==> config.mk <==
export PLATFORM = asap7
export DESIGN_NAME = me_search_sched
export DESIGN_NICKNAME = d
export VERILOG_FILES = /design/src/rtl/me_search_sched.sv
export SDC_FILE = /design/constraint.sdc
export NUM_CORES = 1
export LEC_CHECK = 0
export BUFFER_PORTS_ARGS = -buffer_cell BUFx2_ASAP7_75t_R
export CAP_MARGIN = 15
export CORE_UTILIZATION = 51
export CORNER = TC
export CTS_BUF_LIST = BUFx2_ASAP7_75t_R
export CTS_CLUSTER_DIAMETER = 25
export DETAILED_ROUTE_END_ITERATION = 6
export GPL_ROUTABILITY_DRIVEN = 0
export PLACE_DENSITY = 0.84
export SETUP_SLACK_MARGIN = 40.0
export SLEW_MARGIN = 20
export SYNTH_ARGS = -nofsm -noshare
export SYNTH_HDL_FRONTEND = slang
export SYNTH_SLANG_ARGS = --single-unit
==> constraint.sdc <==
# times in ps, capacitances in fF
create_clock -name clk -period 280 [get_ports clk]
set_input_delay 56 -clock clk [delete_from_list [all_inputs] [get_ports clk]]
set_output_delay 56 -clock clk [all_outputs]
set_load 1 [all_outputs]
==> src/rtl/me_search_sched.sv <==
// Frame-level scheduler for the full-search motion-estimation datapath.
// Walks the current blocks in raster order. Each block gets FILL_CYC SAD-pipeline fill cycles
// and then a 32-cycle search window. Each block's best vector and SAD are captured into a
// single-entry valid/ready result register.
module me_search_sched #(
    parameter int unsigned BLK_COLS = 8,
    parameter int unsigned BLK_ROWS = 6,
    parameter int unsigned FILL_CYC = 2
) (
    input  logic        clk,
    input  logic        rst,
    input  logic        start_i,
    output logic        busy_o,
    output logic        done_o,
    output logic        sad_en_o,
    output logic        cmp_pause_o,
    output logic [7:0]  cur_x_o,
    output logic [7:0]  cur_y_o,
    output logic [3:0]  cand_col_o,
    input  logic        cmp_finish_i,
    input  logic [3:0]  cmp_mv_x_i,
    input  logic [3:0]  cmp_mv_y_i,
    input  logic [13:0] cmp_sad_i,
    output logic        res_valid_o,
    input  logic        res_ready_i,
    output logic [7:0]  res_x_o,
    output logic [7:0]  res_y_o,
    output logic [3:0]  res_mv_x_o,
    output logic [3:0]  res_mv_y_o,
    output logic [13:0] res_sad_o,
    output logic        err_sync_o
);

    localparam logic [7:0] LastX    = 8'(BLK_COLS - 1);
    localparam logic [7:0] LastY    = 8'(BLK_ROWS - 1);
    localparam logic [3:0] LastFill = 4'(FILL_CYC - 1);

    typedef enum logic [1:0] {StIdle, StFill, StRun, StDrain} state_e;

    state_e      state_q, state_d;
    logic [3:0]  fill_q, fill_d;
    logic [4:0]  cnt_q, cnt_d;
    logic [7:0]  cur_x_q, cur_x_d;
    logic [7:0]  cur_y_q, cur_y_d;
    logic        err_q, err_d;
    logic        done_q, done_d;

    logic        res_valid_q;
    logic [7:0]  res_x_q, res_y_q;
    logic [3:0]  res_mv_x_q, res_mv_y_q;
    logic [13:0] res_sad_q;

    logic slot_free, last_blk, win_end;

    // Result slot is free now or is being emptied by the consumer this cycle.
    assign slot_free = !res_valid_q || res_ready_i;
    assign last_blk  = (cur_x_q == LastX) && (cur_y_q == LastY);
    assign win_end   = (state_q == StRun) && (cnt_q == 5'd31);

    // State and control counter registers.
    always_ff @(posedge clk or negedge rst) begin
        if (!rst) begin
            state_q <= StIdle;
            fill_q  <= 4'd0;
            cnt_q   <= 5'd0;
            cur_x_q <= 8'd0;
            cur_y_q <= 8'd0;
            err_q   <= 1'b0;
            done_q  <= 1'b0;
        end else begin
            state_q <= state_d;
            fill_q  <= fill_d;
            cnt_q   <= cnt_d;
            cur_x_q <= cur_x_d;
            cur_y_q <= cur_y_d;
            err_q   <= err_d;
            done_q  <= done_d;
        end
    end

    // Next-state logic and per-state enables for the SAD array and comparator.
    always_comb begin
        state_d     = state_q;
        fill_d      = fill_q;
        cnt_d       = cnt_q;
        cur_x_d     = cur_x_q;
        cur_y_d     = cur_y_q;
        err_d       = err_q;
        done_d      = 1'b0;
        sad_en_o    = 1'b0;
        cmp_pause_o = 1'b1;
        unique case (state_q)
            StIdle: begin
                // A start coinciding with the done pulse belongs to the finished frame.
                if (start_i && !done_q) begin
                    state_d = StFill;
                    fill_d  = 4'd0;
                    cnt_d   = 5'd0;
                    cur_x_d = 8'd0;
                    cur_y_d = 8'd0;
                    err_d   = 1'b0;
                end
            end
            StFill: begin
                sad_en_o = 1'b1;
                if (fill_q == LastFill) begin
                    // Hold here until the next capture cannot overwrite an unread result.
                    if (slot_free) begin
                        state_d = StRun;
                        cnt_d   = 5'd0;
                    end
                end else begin
                    fill_d = fill_q + 4'd1;
                end
            end
            StRun: begin
                sad_en_o    = 1'b1;
                cmp_pause_o = 1'b0;
                cnt_d       = cnt_q + 5'd1;
                if (cnt_q == 5'd31) begin
                    if (!cmp_finish_i) begin
                        err_d = 1'b1;
                    end
                    if (last_blk) begin
                        state_d = StDrain;
                    end else begin
                        state_d = StFill;
                        fill_d  = 4'd0;
                        if (cur_x_q == LastX) begin
                            cur_x_d = 8'd0;
                            cur_y_d = cur_y_q + 8'd1;
                        end else begin
                            cur_x_d = cur_x_q + 8'd1;
                        end
                    end
                end
            end
            StDrain: begin
                if (slot_free) begin
                    state_d = StIdle;
                    done_d  = 1'b1;
                end
            end
            default: state_d = StIdle;
        endcase
    end

    // Result register: capture at window end, release on handshake.
    always_ff @(posedge clk or negedge rst) begin
        if (!rst) begin
            res_valid_q <= 1'b0;
            res_x_q     <= 8'd0;
            res_y_q     <= 8'd0;
            res_mv_x_q  <= 4'd0;
            res_mv_y_q  <= 4'd0;
            res_sad_q   <= 14'd0;
        end else if (win_end) begin
            res_valid_q <= 1'b1;
            res_x_q     <= cur_x_q;
            res_y_q     <= cur_y_q;
            if (cmp_finish_i) begin
                res_mv_x_q <= cmp_mv_x_i;
                res_mv_y_q <= cmp_mv_y_i;
                res_sad_q  <= cmp_sad_i;
            end else begin
                // Comparator lost sync: report a worst-case SAD with a zero vector.
                res_mv_x_q <= 4'd0;
                res_mv_y_q <= 4'd0;
                res_sad_q  <= 14'h3FFF;
            end
        end else if (res_valid_q && res_ready_i) begin
            res_valid_q <= 1'b0;
        end
    end

    assign busy_o      = (state_q != StIdle);
    assign done_o      = done_q;
    assign cur_x_o     = cur_x_q;
    assign cur_y_o     = cur_y_q;
    // Each candidate column is held for two cycles: -8,-8,-7,-7,...,+7,+7.
    assign cand_col_o  = (state_q == StRun) ? (cnt_q[4:1] - 4'd8) : 4'd0;
    assign res_valid_o = res_valid_q;
    assign res_x_o     = res_x_q;
    assign res_y_o     = res_y_q;
    assign res_mv_x_o  = res_mv_x_q;
    assign res_mv_y_o  = res_mv_y_q;
    assign res_sad_o   = res_sad_q;
    assign err_sync_o  = err_q;

endmodule

==> summary.md <==
| Metric | Value |
|---|---|
| Status | `finished, violations left` |
| Failing checks | `setup timing` |
| Final hold vios | `0` |
| Sw Ratio | `42.6%` |
| Sequential power share | `24.7%` |
| CP Buf/Inv Count | `2` |
| Clk pwr share | `15.8%` |
| Area of the multi-input gates | `approximately 23 sq um` |
| Crit path DAT | `244 ps` |
| Logic pwr share | `59.6%` |
| CTS tree | `done` |
| Maximum fanout along the worst path | `10` |
| Yosys reg bits | `between 60 and 70` |
| Synth top area share | `49.0%` |
| Cell family with most CP delay | `flip-flops` |
| Antenna diodes | `0` |
| Full die area | `roughly 150 sq um` |
| Remaining antenna violation count | `0` |
| Layout cell share with drive strength beyond 1 | `50.1%` |
| Total vias in the final route | `4845` |
| Vias/cell | `6.76` |
| Total CTS buffers | `9` |
| Routed M2 length | `464 microns` |
| Final setup fails | `18` |
| FMAX | `between 3000 and 4000 MHz` |
| Async SR Flop Fraction | `100%` |
| Synth top area cells | `DFFASRHQNx1 49%, OA21x2 7.8%, INVx1 5.7%` |
| Setup Skew | `7.47 ps` |
| DRT iter0 DRCs | `163` |
| TritonRoute pass-1 iters | `4` |
| Largest net degree at the start of global routing | `69` |
| Critical Path Source Type | `register` |
| Largest area contributor in the netlist | `DFFASRHQNx1` |
| Design area | `78.7 sq um` |
| Clk pin slew, worst setup/hold paths | `37 ps` |
| Count leader, synth | `INVx1` |
| Peak supply drop | `0.00415 V` |
| Gr ovfl total | `0` |
| Synth cell types | `35` |
| First-pass GRT wire length | `2.11 mm` |
| PnR worst setup slack | `-20.4 ps` |
| Critical Path, Cell by Cell | `BUFx3 > AND2x4 > OR2x2 > BUFx3` |
| Pwr per Cell Area | `11500 mW/mm^2` |
| Clock latency on the worst-skew pair | `66 ps` |
| Total Routing Usage GR | `11.2%` |
| Dpl cell area | `66.4 sq um` |
| Mapped cell area | `between 50 and 60 sq um` |
| Relative slew margins | `60.4%` |
| # fillers | `371` |
| Sequential cell area | `25.8 sq um` |
| Leak | `82.7 nW` |
| Area Growth Syn to Fin | `49.6%` |
| Die Wd | `around 12 microns` |
| RSZ-0062 raised after global routing | `true` |
| TNS Setup | `-126 ps` |
| Least-Margin Pin Slew | `between 100 and 150 ps` |
| Max layer used | `M5` |
| Syn Area/Cell | `0.138 sq um` |
| Starting Density | `52.1%` |
| Most numerous cell on the critical path | `BUFx3` |
| Critical Path RT | `224 ps` |
| Post-Route WL | `1.51 mm` |
| CTS H-tree depth | `3` |
| Vias in the first global route | `4351` |
| Routed wl M3 | `787 microns` |
| CTS Root Buffer Type | `BUFx2` |
| Sequential share of the synthesized area | `roughly half` |
| Minimum clock period | `300 ps` |
| Largest stage delay on the critical path | `~70 ps` |
| I/O Pins | `91` |
| Post-synth top flop | `DFFASRHQNx1` |
| CTS sink count | `68` |
| Slowest cell on the critical path | `DFFASRHQNx1` |
| Synth cell count leaders | `69 x INVx1, 68 x DFFASRHQNx1, 40 x OA21x2` |
| Critical path endpoint category | `output port` |
| Crit Path Class | `reg -> out` |
| Max Slew Vio Count | `0` |
| Syn. warnings | `1` |
| Max Cap Viol | `0` |
| WL/cell | `2.11 microns` |
| # nets final | `666` |
| Power Total | `0.906 mW` |
| DR WL M4 | `197 microns` |
| Row count | `37` |
| Die Ht | `12.2 microns` |
| P_int | `0.520 mW` |
| Hold Crit Class | `in -> reg` |
| Sw power | `between 0.3 and 0.4 mW` |
| Detailed Place HPWL | `837 microns` |
| I/O Buffers | `90` |
| Syn Inst Count | `between 300 and 400` |
| # DRC | `0` |
| Max clock buf depth | `2` |
| Share of the clock period used by the worst path | `107%` |
| Core Area | `101 sq um` |
[final timing paths]
check                                             from                   endpoint  slack, ps  depth (start not counted)
min in group asynchronous                          rst  res_sad_o[12]$_DFFE_PN0P_         11                          2
worst max-delay path            state_q[1]$_DFFE_PN0P_                   sad_en_o        -20                          4
worst min register to register  err_sync_o$_DFFE_PN0P_     err_sync_o$_DFFE_PN0P_         60                          1
max in group asynchronous                          rst     res_y_o[1]$_DFFE_PN0P_        226                          2
worst max register to register  state_q[0]$_DFFE_PN0P_     cur_y_o[5]$_DFFE_PN0P_         -5                          7
worst min-delay path                       res_ready_i    res_valid_o$_DFFE_PN0P_         10                          3
[metal layers]
layer  GRT usage, %  vias up
M1                -     1722
M2             23.9     2544
M3             23.1      503
M4             3.28       76
M5             4.42        0
M6                0        0
M7                0        -
[power by group through the flow]
stage	clock network (mW)	logic [mW]	registers [mW]
floorplan	0	0.363	0.231
global placement	0	0.442	0.230
detailed placement	0	0.449	0.230
CTS	0.139	0.521	0.223
global route	0.151	0.558	0.224
finish	0.143	0.540	0.224
[worst reg2reg max path, stage by stage (launching register included)]
cell,delay (ps)
DFFASRHQNx1,72
BUFx6f,23
BUFx3,28
AND5x1,45
AO21x2,31
BUFx6f,26
OR3x1,20
AO22x2,23
[flip-flops by register name (all words and copies together) (netlist names)]
signal       count
err_sync_o       1
fill_q           4
res_x_o          8
done_o           1
res_y_o          8
res_mv_x_o       4
cur_x_o          8
res_valid_o      1
cnt_q            5
res_sad_o       14
res_mv_y_o       4
state_q          2
cur_y_o          8
[final cells by class]
type                            instances  share of cell area (%)
Timing Repair Buffer                  203                    25.4
Clock inverter                          3                   0.222
Tap cell                               74                    2.74
Clock buffer                           12                    1.11
Sequential cell                        68                    32.8
Multi-Input combinational cell        219                    29.6
Tie cell                               68                    3.78
Inverter                               70                    4.45
[through the flow]
stage          cells  util, %  hold WS [ps]  setup slack, ps
2_1_floorplan    448        -          34.8            -1.76
3_3_place_gp     619     65.8          60.9             6.80
3_5_place_dp     619     65.8          60.8             4.10
4_1_cts          688     74.9          13.7            -18.6
5_1_grt          717     78.0          4.28            -29.6
6_report         717     78.0          10.2            -20.4
[kinds of logic (layout without fill, tap and decap cells)]
family | count (synthesis) | after routing | synth area share (%)
AO/OA/AOI/OAI | 93 | 93 | 19.3
buffers and inverters | 94 | 288 | 9.59
flip-flops | 68 | 68 | 49.0
other | 1 | 68 | 0.0831
AND/OR/NAND/NOR | 125 | 126 | 22.0
[cell usage in the layout, fill, tap and decap left out, types with 9 or more instances in the layout]
cell	instances
OR3x1	33
DFFASRHQNx1	68
NAND2x2	16
INVx1	52
BUFx2	84
BUFx6f	30
INVx2	9
BUFx3	89
AO21x1	25
AND3x1	18
NOR2x1	11
TIEHIx1	68
INVx3	12
OA21x2	40
[what timing repair did]
item,4_1_cts,5_1_grt
hold endpoints to repair,1,0
endpoints found under the setup margin,89,97
setup buffers,43,28
pin swaps,15,11
resized for setup,93,19
hold buffers,1,0
cloned,10,1
No activity file was read; power rests on OpenSTA's default activity.
